### src/rtl/coffee_brew_sequencer.sv
// coffee_brew_sequencer: runs the heater/grinder/pump/milk-valve phases for one paid drink,
// tracks coffee and milk stock, and holds a single pending request that arrives mid-brew.
// Ports: clk_i/reset_i (async, active-high); brew_req_i + drink_sel_i request a drink;
//   temp_ok_i, abort_i, fault_clear_i steer the sequence; refill_*_i reload stock to capacity;
//   actuator enables and fault_o are Moore decodes of the state; *_o pulses are registered;
//   coffee/milk levels and their low-stock flags are reported continuously.
module coffee_brew_sequencer #(
    parameter int GRIND_CYC    = 4,
    parameter int BREW_CYC     = 6,
    parameter int MILK_CYC     = 3,
    parameter int HEAT_TIMEOUT = 15,
    parameter int COFFEE_CAP   = 50,
    parameter int MILK_CAP     = 30,
    parameter int LOW_THRESH   = 5
) (
    input  logic       clk_i,
    input  logic       reset_i,
    input  logic       brew_req_i,
    input  logic [1:0] drink_sel_i,
    input  logic       temp_ok_i,
    input  logic       abort_i,
    input  logic       fault_clear_i,
    input  logic       refill_coffee_i,
    input  logic       refill_milk_i,
    output logic       busy_o,
    output logic       heater_on_o,
    output logic       grinder_on_o,
    output logic       pump_on_o,
    output logic       milk_valve_on_o,
    output logic       brew_done_o,
    output logic       req_reject_o,
    output logic       req_dropped_o,
    output logic       aborted_o,
    output logic       fault_o,
    output logic [7:0] coffee_level_o,
    output logic [7:0] milk_level_o,
    output logic       low_coffee_o,
    output logic       low_milk_o
);

    typedef enum logic [2:0] {
        S_IDLE, S_HEAT, S_GRIND, S_BREW, S_MILK, S_DONE, S_FAULT
    } state_t;

    localparam logic [7:0] C_CAP       = 8'(COFFEE_CAP);
    localparam logic [7:0] M_CAP       = 8'(MILK_CAP);
    localparam logic [7:0] LOW_T       = 8'(LOW_THRESH);
    localparam logic [7:0] HEAT_LAST   = 8'(HEAT_TIMEOUT - 1);
    localparam logic [7:0] BREW_LAST   = 8'(BREW_CYC - 1);
    localparam logic [7:0] GRIND1_LAST = 8'(GRIND_CYC - 1);
    localparam logic [7:0] GRIND2_LAST = 8'(2 * GRIND_CYC - 1);
    localparam logic [7:0] MILK1_LAST  = 8'(MILK_CYC - 1);
    localparam logic [7:0] MILK2_LAST  = 8'(2 * MILK_CYC - 1);

    state_t     state_q;
    logic [7:0] timer_q;
    logic [7:0] coffee_q, milk_q;
    logic       pend_vld_q;
    logic [1:0] pend_sel_q;
    logic       rcp_dbl_q;      // recipe needs two coffee doses
    logic [1:0] rcp_milk_q;     // recipe milk doses (0..2)
    logic       reject_q, dropped_q, aborted_q;

    logic       src_vld;
    logic [1:0] src_sel;
    logic [7:0] need_c, need_m;
    logic       stock_ok;
    logic       accept;
    logic [7:0] coffee_d, milk_d;
    logic       grind_last, milk_last;
    logic       phase_active;

    always_comb begin
        // The pending slot is older than a fresh request, so it is served first.
        src_vld  = brew_req_i | pend_vld_q;
        src_sel  = pend_vld_q ? pend_sel_q : drink_sel_i;
        need_c   = (src_sel == 2'b10) ? 8'd2 : 8'd1;
        case (src_sel)
            2'b01:   need_m = 8'd1;
            2'b11:   need_m = 8'd2;
            default: need_m = 8'd0;
        endcase
        stock_ok = (coffee_q >= need_c) && (milk_q >= need_m);
        accept   = (state_q == S_IDLE) && src_vld && stock_ok;

        coffee_d = coffee_q;
        milk_d   = milk_q;
        if (accept) begin
            coffee_d = coffee_q - need_c;
            milk_d   = milk_q - need_m;
        end
        // A refill wins over a same-cycle deduction.
        if (refill_coffee_i) coffee_d = C_CAP;
        if (refill_milk_i)   milk_d   = M_CAP;

        grind_last   = (timer_q == (rcp_dbl_q ? GRIND2_LAST : GRIND1_LAST));
        milk_last    = (timer_q == ((rcp_milk_q == 2'd2) ? MILK2_LAST : MILK1_LAST));
        phase_active = (state_q == S_HEAT) || (state_q == S_GRIND) ||
                       (state_q == S_BREW) || (state_q == S_MILK);
    end

    always_ff @(posedge clk_i or posedge reset_i) begin
        if (reset_i) begin
            state_q    <= S_IDLE;
            timer_q    <= 8'd0;
            coffee_q   <= C_CAP;
            milk_q     <= M_CAP;
            pend_vld_q <= 1'b0;
            pend_sel_q <= 2'b00;
            rcp_dbl_q  <= 1'b0;
            rcp_milk_q <= 2'd0;
            reject_q   <= 1'b0;
            dropped_q  <= 1'b0;
            aborted_q  <= 1'b0;
        end else begin
            reject_q  <= 1'b0;
            dropped_q <= 1'b0;
            aborted_q <= 1'b0;
            coffee_q  <= coffee_d;
            milk_q    <= milk_d;

            case (state_q)
                S_IDLE: begin
                    if (src_vld) begin
                        if (stock_ok) begin
                            state_q    <= S_HEAT;
                            timer_q    <= 8'd0;
                            rcp_dbl_q  <= (src_sel == 2'b10);
                            rcp_milk_q <= need_m[1:0];
                        end else begin
                            reject_q <= 1'b1;
                        end
                    end
                    // Pending entry is consumed (served or rejected); a concurrent
                    // fresh request takes its place.
                    if (pend_vld_q) begin
                        pend_vld_q <= brew_req_i;
                        pend_sel_q <= drink_sel_i;
                    end
                end
                S_HEAT: begin
                    if (temp_ok_i) begin
                        state_q <= S_GRIND;
                        timer_q <= 8'd0;
                    end else if (timer_q == HEAT_LAST) begin
                        state_q <= S_FAULT;
                        timer_q <= 8'd0;
                    end else begin
                        timer_q <= timer_q + 8'd1;
                    end
                end
                S_GRIND: begin
                    if (grind_last) begin
                        state_q <= S_BREW;
                        timer_q <= 8'd0;
                    end else begin
                        timer_q <= timer_q + 8'd1;
                    end
                end
                S_BREW: begin
                    if (timer_q == BREW_LAST) begin
                        state_q <= (rcp_milk_q != 2'd0) ? S_MILK : S_DONE;
                        timer_q <= 8'd0;
                    end else begin
                        timer_q <= timer_q + 8'd1;
                    end
                end
                S_MILK: begin
                    if (milk_last) begin
                        state_q <= S_DONE;
                        timer_q <= 8'd0;
                    end else begin
                        timer_q <= timer_q + 8'd1;
                    end
                end
                S_DONE: begin
                    state_q <= S_IDLE;
                end
                S_FAULT: begin
                    pend_vld_q <= 1'b0;
                    if (fault_clear_i) state_q <= S_IDLE;
                end
                default: begin
                    state_q <= S_IDLE;
                    timer_q <= 8'd0;
                end
            endcase

            // Abort is assigned last so it overrides any phase-end transition.
            if (abort_i && phase_active) begin
                state_q   <= S_IDLE;
                timer_q   <= 8'd0;
                aborted_q <= 1'b1;
            end

            // Requests outside IDLE: park one, drop the rest; FAULT never parks.
            if (brew_req_i && (state_q != S_IDLE)) begin
                if ((state_q != S_FAULT) && !pend_vld_q) begin
                    pend_vld_q <= 1'b1;
                    pend_sel_q <= drink_sel_i;
                end else begin
                    dropped_q <= 1'b1;
                end
            end
        end
    end

    assign busy_o          = (state_q != S_IDLE) || pend_vld_q;
    assign heater_on_o     = (state_q == S_HEAT) || (state_q == S_BREW);
    assign grinder_on_o    = (state_q == S_GRIND);
    assign pump_on_o       = (state_q == S_BREW);
    assign milk_valve_on_o = (state_q == S_MILK);
    assign brew_done_o     = (state_q == S_DONE);
    assign fault_o         = (state_q == S_FAULT);
    assign req_reject_o    = reject_q;
    assign req_dropped_o   = dropped_q;
    assign aborted_o       = aborted_q;
    assign coffee_level_o  = coffee_q;
    assign milk_level_o    = milk_q;
    assign low_coffee_o    = (coffee_q <= LOW_T);
    assign low_milk_o      = (milk_q <= LOW_T);

endmodule
### config.mk
export PLATFORM = ihp-sg13g2
export DESIGN_NAME = coffee_brew_sequencer
export DESIGN_NICKNAME = d
export VERILOG_FILES = /design/src/rtl/coffee_brew_sequencer.sv
export SDC_FILE = /design/constraint.sdc
export NUM_CORES = 1
export LEC_CHECK = 0
export BUFFER_PORTS_ARGS = -buffer_cell sg13g2_buf_1
export CORE_AREA = 25 25 117 143
export CTS_CLUSTER_SIZE = 7
export DETAILED_ROUTE_END_ITERATION = 8
export DIE_AREA = 0 0 142 168
export SETUP_SLACK_MARGIN = 0.1
export SKIP_LAST_GASP = 1
export SLEW_MARGIN = 0
export SYNTH_ARGS = -nofsm -noshare
export SYNTH_HDL_FRONTEND = slang
export SYNTH_SLANG_ARGS = --single-unit
### constraint.sdc
create_clock -name clk_i -period 1.23 [get_ports clk_i]
set_input_delay 0.246 -clock clk_i [delete_from_list [all_inputs] [get_ports clk_i]]
set_output_delay 0.246 -clock clk_i [all_outputs]
set_load 0.02 [all_outputs]
==> results.md, run 1 <==
- The post-detailed-routing wire length is 10200 um.
- Counting the buffers created by CTS gives 9.
- Counting every instance in the synthesized netlist gives 282.
- VDD sags by at most 5.76 mV.
- The maximum number of pins on one net before global-route repair is 9.
- The sum of net half-perimeters after detailed placement is 7400 um.
- The layout overhead on the synthesized area is 49.5%.
- For this block, wires on Metal2 add up to 5800 um.
- The initial antenna violation count is 0.
- The die is 142 um wide.
- Averaged over all synthesized cells, the footprint is 14.6 sq um.
- In the final layout, the share of cells above drive strength 1 is 23.0%.
- The endpoint kind of the worst setup timing path is a register.
- The number of remaining DRC errors is 0.
- The element type at the critical path start is a register.
- The peak per-stage delay on the critical path is 0.22 ns.
- The tree is rooted in a sg13g2_buf_4.
- The floorplan step defined a die boundary enclosing 23900 sq um.
- Of all nets on the critical path, the largest fanout is 5.
- The clock arrives with 0.00598 ns of skew.
- After synthesis, the netlist uses 32 different library cells.
- Traced cell by cell, the critical path runs through nand2_2 > buf_1 > buf_1 > or4_1 > nor3_2 > buf_1 > buf_8 > nor4_2 > buf_1 > a21o_1.
- The tap cell instance count is 0.
- For the pin with the worst max-slew slack, the measured transition is 0.304 ns.
- The number of fill cells in the layout is 559.
- The path class of the tightest hold or removal check is input port to register.
- The post-route minimum period is 1.33 ns.
- The routed design uses 427 um of Metal4 wire.
- The number of buffers on the longest clock path is 2.
- The final core utilization is 59.5%.
- The summed instance area of the synthesized netlist is 4110 sq um.
- 38 I/O pins were placed.
- The area of the placeable core is 10300 sq um.
- The post-synthesis sequential area ratio is 42.9%.
- The final hold violation count is 0.
- The diode insertion count for antenna repair is 0.
- For this run, the number of Yosys warnings is 1.
- The worst setup timing slack at the placement stage is -0.191 ns.
- The slack of the worst reg-to-reg path is -0.10 ns.
- For this run the aggregate overflow at the end of global routing stands at 0.
- The classification of the worst setup path is register to register.
- Wire segments on Metal3 add up to 3930 um in the final route.
- Data on the critical path arrives at its endpoint at 1.45 ns.
- The power density over the cells is 847 nW/um^2.
- Leaving out fill and tap cells, the most frequent cells in the layout are sg13g2_buf_1 (124), sg13g2_o21ai_1 (33), sg13g2_inv_1 (26), sg13g2_dfrbpq_1 (26), sg13g2_nor2_1 (24).
- The clock drives 36 sinks.
- For this design, the CTS-stage hold fixing added 0 buffers.
- The number of max-fanout violations in the final report was 0.
- Clock-pin slew was measured on the worst setup and hold paths at 0.05 ns.
- At the later pin of the worst-skew pair, clock insertion delay measures 0.23 ns.
- The slowest cell on the critical path is sg13g2_or4_1.
- The row count is 30.
- The completed layout was analyzed and its total power is 5210 uW.
- The count of pins over their slew limit is 0.
- The maximum level of the CTS H-tree is 3.
- The post-synth net total is 292.
- The max-cap check violation count is 0.
- Summed over all cells, the static leakage comes to 0.306 uW.
- The violation count after the first detailed-route iteration is 154.
- The iteration count of the initial detailed-routing pass is 4.
- The required time reported for the critical path endpoint is 1.35 ns.
- The routed length per instance is 22.3 um.
- Routability-driven placement finished with a final weighted congestion of 0.487.
- In this design, the critical path's most frequently occurring cell is sg13g2_buf_1.
- The starting utilization of the core area is 39.8%.
- The kind of cell with the highest combined delay on the critical path is simple AND/OR/NAND/NOR gates.
- The total of endpoints with negative setup slack in the final report is 29.
- After layout, the worst path uses 108% of the clock period.
- After synthesis the netlist holds a flip-flop and latch count of 36.
- Based on the critical path, the design can be clocked at up to 0.752 GHz.
- The vertical die dimension is 168 um.
- Setup total negative slack on the finished layout was measured at -1.62 ns.
- After detailed routing, the number of vias per cell comes to 5.67.
- The flow ran to the end, but the final reports show violations.
- Once detail routing completed, the nets flagged for antenna violations numbered 0.
- Setup slack on the critical path of the routed design comes to -0.100 ns.
- For this run, the post-layout net count is 462.
- The via count of the first global-routing pass is 2553.
- Input and output buffers added on the ports amount to 37.
- The remaining max-slew budget at the tightest pin is 87.9%.
- The TritonCTS clock tree is built.
- Together, buffers and inverters on the worst path number 5.
- Setup repair after global routing could not meet its margin everywhere.
- Leaving out fill and tap cells, the most frequent cell in the layout is sg13g2_buf_1.
- The tightest hold path in the finished design has a slack of 0.135 ns.
- The checks that failed: setup timing.
- The detailed router placed 2586 vias in this run.
- The overall track demand over capacity in global routing is 5.78%.
- The first global-routing pass estimated 15500 um of wire.
## cell usage after synthesis
library cell | instances | share of area (%)
sg13g2_nand4_1 | 3 | 0.79
sg13g2_dfrbpq_1 | 36 | 43
sg13g2_nor2_1 | 30 | 5.3
sg13g2_or4_1 | 6 | 2.1
sg13g2_xnor2_1 | 6 | 2.1
sg13g2_nor2b_1 | 4 | 0.88
sg13g2_xor2_1 | 2 | 0.71
sg13g2_o21ai_1 | 33 | 7.3
sg13g2_buf_8 | 1 | 0.57
sg13g2_and2_1 | 8 | 1.8
sg13g2_nand2_1 | 22 | 3.9
sg13g2_nor3_2 | 1 | 0.40
sg13g2_a22oi_1 | 5 | 1.3
sg13g2_nand3_1 | 7 | 1.5
sg13g2_or2_1 | 7 | 1.5
sg13g2_buf_1 | 4 | 0.71
sg13g2_nand3b_1 | 6 | 1.9
sg13g2_mux2_2 | 1 | 0.49
sg13g2_a221oi_1 | 4 | 1.4
sg13g2_inv_1 | 26 | 3.4
sg13g2_buf_2 | 3 | 0.66
sg13g2_nor4_1 | 7 | 1.9
sg13g2_nor3_1 | 4 | 0.88
sg13g2_and3_1 | 1 | 0.31
sg13g2_or3_1 | 8 | 2.5
sg13g2_nand2b_1 | 12 | 2.6
sg13g2_and4_1 | 1 | 0.35
sg13g2_a21o_1 | 4 | 1.2
sg13g2_a21oi_1 | 21 | 4.6
sg13g2_mux2_1 | 5 | 2.2
sg13g2_buf_4 | 2 | 0.71
sg13g2_nor4_2 | 2 | 1.1
## per-stage QoR
step / instances / instance area [sq um]
2_1_floorplan: 282 / 4150
3_3_place_gp: 402 / 5070
3_5_place_dp: 402 / 5070
4_1_cts: 435 / 5670
5_1_grt: 456 / 6150
6_report: 456 / 6150
## repair_timing
item	CTS	global route
gates resized for setup	51	49
pin swaps	25	24
hold endpoints to repair	0	0
endpoints found under the setup margin	37	40
setup buffers	18	21
## path summary, 6_finish.rpt
path | start | to | cells after the start
setup / recovery | milk_level_o[3] | rcp_milk_q[0] | 10
hold / removal | refill_milk_i | milk_level_o[0] | 2
setup reg to reg | milk_level_o[3] | rcp_milk_q[0] | 10
hold reg to reg | rcp_milk_q[1] | rcp_milk_q[1] | 2
max in group asynchronous | reset_i | req_dropped_o | 3
min in group asynchronous | reset_i | timer_q[2] | 2
## layout make-up
type,count,area [sq um],area share [%]
multi-input combinational,210,2270,36.9
clock buffer,11,145,2.36
sequential,36,1780,29.0
inverter,26,163,2.66
clock inverter,4,21.8,0.354
timing repair buffer,169,1770,28.8
## power by group
part / switching, uW / internal (uW)
Clock: 311 / 296
Sequential: 139 / 1990
Combinational: 1160 / 1320
Total: 1610 / 3600
## cells by family (layout without fill, tap and decap cells)
| kind of cell | count (synthesis) | after routing | share of synthesized area (%) |
|---|---|---|---|
| buffers and inverters | 36 | 210 | 6.09 |
| flip-flops | 36 | 36 | 42.9 |
| XOR/XNOR | 8 | 8 | 2.82 |
| multiplexers | 6 | 6 | 2.69 |
| AND/OR/NAND/NOR | 129 | 129 | 29.6 |
| AO/OA/AOI/OAI | 67 | 67 | 15.9 |
## metal layers
layer / vias to the layer above / share of wire [%] / track usage [%]
Metal1: 1357 / - / -
Metal2: 1171 / 57 / 15.6
Metal3: 56 / 39 / 8.19
Metal5: - / 0.11 / 0
Metal4: 2 / 4.2 / 0.154
## worst reg2reg max path: stages (launching register included)
cell             delay, ns
sg13g2_dfrbpq_2       0.19
sg13g2_nand2_2        0.06
sg13g2_buf_1          0.07
sg13g2_buf_1          0.07
sg13g2_or4_1          0.22
sg13g2_nor3_2         0.18
sg13g2_buf_1          0.13
sg13g2_buf_8          0.08
sg13g2_nor4_2         0.04
sg13g2_buf_1          0.07
sg13g2_a21o_1         0.10
## sequential cells by signal, summed over array words and instances, names as in the netlist
| register | flops |
|---|---|
| req_dropped_o | 1 |
| milk_level_o | 8 |
| timer_q | 8 |
| pend_sel_q | 2 |
| coffee_level_o | 8 |
| state_q | 3 |
| req_reject_o | 1 |
| rcp_milk_q | 2 |
| rcp_dbl_q | 1 |
| pend_vld_q | 1 |
| aborted_o | 1 |
Note: power is estimated with default switching activity, not from simulation.
==> run 2: changes to the inputs <==
Settings changed: MAX_ROUTING_LAYER set to Metal4, PLACE_DENSITY set to 0.72.
==> results.md, run 2 (synthesis gave the netlist of run 1 again) <==
- The maximum level of the CTS H-tree is 3.
- The instance count after placement with tap cells included is 396.
- The run finished, with violations left.
- The number of buffers on the longest clock path is 2.
- The die is 168 um tall.
- The final worst-path setup slack is -0.121 ns.
- After the flow finishes, the layout carries non-filler instances totaling 453.
- STA classifies the critical path startpoint as a register.
- The die covers 23900 sq um.
- The floorplan step set the die width to 142 um.
- The library cell used most frequently in the layout, excluding fill and tap cells, is sg13g2_buf_1.
- The iteration count of the initial detailed-routing pass is 4.
- The detailed router finished its first iteration with 176 violations.
- STA classifies the critical path endpoint as a register.
- The tightest min-delay check is of the input port to register type.
- The classification of the worst setup path is register to register.
- The post-route minimum period is 1.35 ns.
- TritonCTS built the clock tree.
- The first-pass GRT wire length is 15300 um.
- The per-cell via count in the routed design is 5.66.
- The internal power component is 3440 uW.
- The count of pins over their slew limit is 0.
- Across the run, the number of max-cap violations was 0.
- After detailed routing, the total wire length is 9820 um.
- For this run, the share of the core covered by cells in the final layout is 56.4%.
- The worst setup timing slack at the placement stage is -0.150 ns.
- Fill cells in the final layout number 586.
- The sum of net half-perimeters after detailed placement is 7030 um.
- The startpoint identified for the worst register-to-register timing path is pend_vld_q.
- At the later pin of the worst-skew pair, clock insertion delay measures 0.23 ns.
- Of the total power, the share spent switching nets is 31.3%.
- The startpoint of the worst setup timing path is pend_vld_q.
- The number of clock buffers added by TritonCTS is 9.
- Setup violations remaining at the end of the flow were counted as 32.
- The achievable frequency is 0.740 GHz.
- The number of hold buffers added after CTS was 0.
- The data arrival time of the critical path is 1.46 ns.
- The layout overhead on the synthesized area is 41.9%.
- The critical-path maximum fanout is 6.
- The worst pin sits at a relative slew slack of 88.0%.
- In the global route stage, overall resource usage came out at 7.86%.
- The clock network is responsible for 12.2% of the overall power.
- For this run the aggregate overflow at the end of global routing stands at 0.
- The analysis attributes to cell leakage a power of 0.315 uW.
- The routed via count is 2564.
- The maximum number of pins on one net before global-route repair is 9.
- The number of max-fanout violations in the final report is 0.
- The design draws 5010 uW.
- The root cell of the clock tree is sg13g2_buf_4.
- The via count of the first global-routing pass came to 2518.
- Between clock sinks in the finished design, the worst skew comes to 0.00726 ns.
- The endpoint identified for the worst register-to-register timing path is coffee_level_o[0].
- Of the cells placed in the final design, the portion with a size suffix greater than 1 is 18.8%.
- Dividing the detail-routed wire length by the instance count gives 21.7 um.
- 0 antenna diodes ended up in the layout.
- The number of remaining DRC errors is 0.
- The design received a total of 0 well taps at floorplan.
- The initial antenna violation count was 0.
- The transition time of the tightest slew-check pin is 0.302 ns.
- The endpoint of the most critical setup path is coffee_level_o[0].
- In this run the standard cell core region covers 10300 sq um.
- At the end of the flow, the number of nets in the layout was 458.
- Hold is met by 0.167 ns.
- The peak supply drop is 8.97 mV.
- Row generation in the floorplan step produced 30 rows.
- Clock tree synthesis found a total of 36 sinks.
- The checks that failed: setup timing.
- In the layout the commonest cells are sg13g2_buf_1 (129), sg13g2_o21ai_1 (33), sg13g2_dfrbpq_1 (29).
- The slack of the worst reg-to-reg path is -0.12 ns.
- Once the floorplan was initialized, standard cells occupied 39.8% of the core.
- Buffers placed on the I/O ports in this run total 37.
- The power density over the cells is 858 nW/um^2.
- The detail route stage leaves a number of antenna-violating nets equal to 0.
- For this design the top-level I/O count stands at 38.
- Per report_power, the combinational group accounts for 45.3% of the total.
- The number of cell instances on the worst register-to-register path is 9.
- The worst path uses 110% of the clock period.
- The congestion estimate from routability-driven global placement came to 0.603.
- Setup repair after global routing could not meet its margin everywhere.
- The required time reported for the critical path endpoint is 1.34 ns.
- Registers are responsible for 42.5% of the overall power.
- The analysis attributes to net switching a power of 1560 uW.
- After clock tree synthesis, the clock-pin slew on the worst setup and hold paths is 0.05 ns.
- The final hold violation count came to 0.
[run 2: timing repair]
item / CTS / global route
setup buffers: 30 / 11
endpoints found under the setup margin: 38 / 42
resized for setup: 39 / 26
pin swaps: 26 / 16
endpoints found under the hold margin: 0 / 0
[run 2: worst max-delay path, stage by stage (launching register included)]
cell,delay [ns]
sg13g2_dfrbpq_2,0.21
sg13g2_mux2_1,0.15
sg13g2_o21ai_1,0.10
sg13g2_buf_2,0.11
sg13g2_nor3_2,0.22
sg13g2_buf_2,0.16
sg13g2_buf_1,0.08
sg13g2_nor4_2,0.04
sg13g2_xnor2_1,0.10
sg13g2_nor2_1,0.05
[run 2: cell type report]
type                    count  area (sq um)  share of cell area (%)
inverters                  26           145                    2.49
repair buffers            165          1510                    25.8
clock buffers              12           152                    2.61
multi-input cells         210          2230                    38.3
clock inverters             4          21.8                   0.373
flip-flops and latches     36          1780                    30.4
[run 2: worst min path at each step]
stage                         to         startpoint  slack [ns]  cells past startpoint
5_1_grt          milk_level_o[1]      refill_milk_i        0.14                      2
6_report         milk_level_o[1]      refill_milk_i        0.17                      2
4_1_cts          milk_level_o[1]      refill_milk_i        0.15                      2
3_3_place_gp   coffee_level_o[7]  coffee_level_o[7]        0.28                      2
2_1_floorplan         timer_q[6]         timer_q[6]        0.27                      1
3_5_place_dp   coffee_level_o[7]  coffee_level_o[7]        0.29                      2
[run 2: routing by layer]
layer	routed length (um)	part of all wire [%]	global-route usage, %	vias up
Metal1	-	-	-	1348
Metal2	5590	57	15.2	1157
Metal3	3930	40	8.25	59
Metal4	304	3.1	0	0
Metal5	0	0	-	-
[run 2: power by group through the flow]
| stage | registers (uW) | clock network (uW) | logic, uW |
|---|---|---|---|
| after floorplan | 2160 | 0 | 1130 |
| after global placement | 2140 | 0 | 1740 |
| after detailed placement | 2140 | 0 | 1780 |
| after CTS | 2120 | 617 | 2030 |
| after global routing | 2160 | 671 | 2480 |
| final | 2130 | 612 | 2270 |
[run 2: stage by stage]
stage               cell area (sq um)  setup TNS [ns]
finish                           5840           -2.21
floorplan                        4150         -0.0662
detailed placement               4990           -2.13
CTS                              5620          -0.645
global placement                 4990           -1.48
global route                     5840           -5.83
==> run 3: changes to the inputs <==
Settings changed: PLACE_DENSITY 0.72 to 0.7.
Clock period 1.23 ns to 1.58 ns, I/O delays scaled along.
==> results.md, run 3 (synthesis gave the netlist of run 1 again) <==
- The number of max-fanout violations in the final report is 0.
- STA classifies the critical path startpoint as a register.
- Wire segments on Metal4 add up to 215 um in the final route.
- The maximum number of pins on one net before global-route repair is 9.
- The part of the total power dissipated in sequential elements is 51.1%.
- IR analysis of the VDD net gives a maximum drop of 8.33 mV.
- At the pin with the least slew margin, the transition time is 0.284 ns.
- For this design the ratio of total power to cell area is 701 nW/um^2.
- The data arrival time of the critical path is 1.06 ns.
- Cells with a size suffix above 1 make up 5.98% of the layout.
- The number of clock sinks seen by CTS is 36.
- Across the routed clock network, the largest skew measured is 0.00424 ns.
- The switching power as a share of total power is 31.0%.
- In this run the standard cell core region covers 10300 sq um.
- The Metal2 wire length is 4600 um.
- Setup violations remaining at the end of the flow were counted as 0.
- The number of buffer cells added on primary ports is 37.
- The number of buffers on the longest clock path is 2.
- Traced cell by cell, the critical path runs through buf_2 > buf_1 > inv_1 > nor3_1 > buf_1.
- Compared with the post-synthesis result, the final layout area differs by 14.0%.
- The portion of total power attributed to combinational logic is 35.8%.
- In the routed design, unresolved DRC markers number 0.
- The final hold violation count is 0.
- After detailed placement, the total cell area comes to 4490 sq um.
- After floorplanning, the core was divided into 30 placement rows.
- Summing internal, switching and leakage power gives 3290 uW.
- The flow inserted 0 tap cells.
- The count of pins over their slew limit is 0.
- Setup repair after global routing left no endpoint under its margin.
- Dividing the detail-routed wire length by the instance count gives 23.7 um.
- The maximum level of the CTS H-tree is 3.
- For this run, the detailed router's first-pass iteration total came to 4.
- The die area is 23900 sq um.
- In the routed layout, each cell is associated on average with a via count of 6.18.
- The via count of the first global-routing pass is 2159.
- The type of the worst min-delay path is input port to register.
- From bottom edge to top edge, the die measures 168 um.
- The worst setup path is captured at a primary output.
- In the detailed route, the total length drawn on Metal3 is 3510 um.
- The first routing iteration left 136 violations.
- The slowest cell on the critical path is sg13g2_dfrbpq_1.
- The final layout contains routed wiring with a total length of 8330 um.
- The total overflow left after global routing is 0.
- The critical path contains buffers and inverters numbering 4 combined.
- The run finished with clean final reports.
- The TritonCTS clock tree is built.
- The instance count after placement with tap cells included is 335.
- The cell family contributing the most delay on the critical path is buffers and inverters.
- The routed via count is 2170.
- 38 I/O pins were placed.
- The layout has 672 filler cells.
- In this run the tightest slew margin relative to its limit is 88.7%.
- The share of the cycle needed by the critical path after routing is 86.8%.
- STA puts the critical path data required time at 1.26 ns.
- The max-cap check violation count is 0.
- The root cell of the clock tree is sg13g2_buf_4.
- Leaving out fill and tap cells, the most frequent cell in the layout is sg13g2_buf_1.
- The achievable frequency is 0.729 GHz.
- At the later pin of the worst-skew pair, clock insertion delay measures 0.23 ns.
- The top cell types in the final layout, fill and taps aside, are sg13g2_buf_1 (60), sg13g2_dfrbpq_1 (35), sg13g2_o21ai_1 (33).
- Cell internal power was estimated by the tool at 2270 uW.
- The HPWL after detailed placement is 6470 um.
- The initial antenna violation count was 0.
- For this design the static power due to leakage is 0.363 uW.
- Global routing used 6.95% of the available tracks.
- The die width is 142 um.
- The cell area after layout is 4690 sq um.
- The clock network power share is 13.1%.
- In this run, CTS created clock tree buffers numbering 9.
- The most frequent cell on the critical path is sg13g2_buf_1.
- The peak per-stage delay on the critical path is 0.23 ns.
- The diode insertion count for antenna repair is 0.
- The sum of negative setup slack is 0 ns.
- For this configuration, the core starts out at a cell density of 39.8%.
- The first-pass GRT wire length is 13500 um.
- The worst register-to-register path has a setup slack of 0.22 ns.
- The net count of the finished layout is 359.
- The worst hold slack is 0.246 ns.
- The clock slew seen by the registers of the worst setup and hold paths is 0.04 ns.
- The classification of the worst setup path is register to primary output.
- In this run the worst path has a maximum fanout of 6.
- At the end of routability-driven placement, the weighted congestion stood at 0.601.
- In this run the remaining antenna-violating nets after routing total 0.
- The post-route minimum period is 1.37 ns.
- Once layout is complete, the cells apart from fillers number 351.
- The net switching power of the design is 1020 uW.
==> run 3: changes by cell type in the layout (fill, tap and decap cells not counted), moves of 4 or more <==
| cell | before | now |
|---|---|---|
| sg13g2_buf_8 | 16 | 2 |
| sg13g2_buf_1 | 129 | 60 |
| sg13g2_dfrbpq_1 | 29 | 35 |
| sg13g2_nor4_2 | 6 | 2 |
| sg13g2_dfrbpq_2 | 7 | 1 |
| sg13g2_a21oi_2 | 5 | 0 |
| sg13g2_nand2_2 | 7 | 0 |
| sg13g2_buf_2 | 22 | 3 |
| sg13g2_nor4_1 | 3 | 7 |
| sg13g2_a21oi_1 | 16 | 21 |
| sg13g2_nand2_1 | 15 | 22 |
==> run 3: worst register-to-register path, delay by kind of cell (launching register included) <==
kind                   cells  stage delay (ns)
AND/OR/NAND/NOR            3             0.41
XOR/XNOR                   1             0.15
multiplexers               1             0.19
flip-flops                 1             0.22
buffers and inverters      1             0.09
AO/OA/AOI/OAI              1             0.17
==> run 3: final timing paths <==
check | depth (start not counted) | startpoint | endpoint
setup / recovery | 5 | state_q[0] | brew_done_o
hold / removal | 2 | refill_milk_i | milk_level_o[4]
setup reg to reg | 7 | pend_vld_q | coffee_level_o[0]
hold reg to reg | 2 | coffee_level_o[7] | coffee_level_o[7]
max in group asynchronous | 4 | reset_i | coffee_level_o[1]
min in group asynchronous | 2 | reset_i | milk_level_o[6]
==> run 3: layout make-up <==
type	instances	area [sq um]	area share [%]
multi-input cells	210	2110	44.9
flip-flops and latches	36	1770	37.6
repair buffers	66	524	11.2
inverters	26	142	3.02
clock buffers	9	131	2.79
clock inverters	4	21.8	0.464
==> run 3: routing by layer <==
layer   share of wire (%)  track usage (%)  up-vias
Metal4                2.6                0        0
Metal3                 42             7.47       57
Metal1                  -                -     1140
Metal2                 55             13.2      973
Metal5                  0                -        -
==> run 3: what timing repair did <==
action	in CTS	in global routing
setup buffers	0	3
gates resized for setup	0	5
hold buffers	0	0
setup endpoints to repair	0	13
==> run 3: per-stage QoR <==
stage | util (%) | worst slack, ns
global placement | 43.4 | 0.115
floorplan | - | 0.241
CTS | 44.8 | 0.125
global route | 45.4 | 0.0934
detailed placement | 43.4 | 0.0765
finish | 45.4 | 0.208
==> run 3: power groups by stage <==
stage / clock network (uW) / logic [uW] / registers [uW]
2_1_floorplan: 0 / 851 / 1670
3_3_place_gp: 0 / 1130 / 1690
3_5_place_dp: 0 / 1130 / 1690
4_1_cts: 444 / 1140 / 1680
5_1_grt: 486 / 1310 / 1710
6_report: 432 / 1180 / 1680
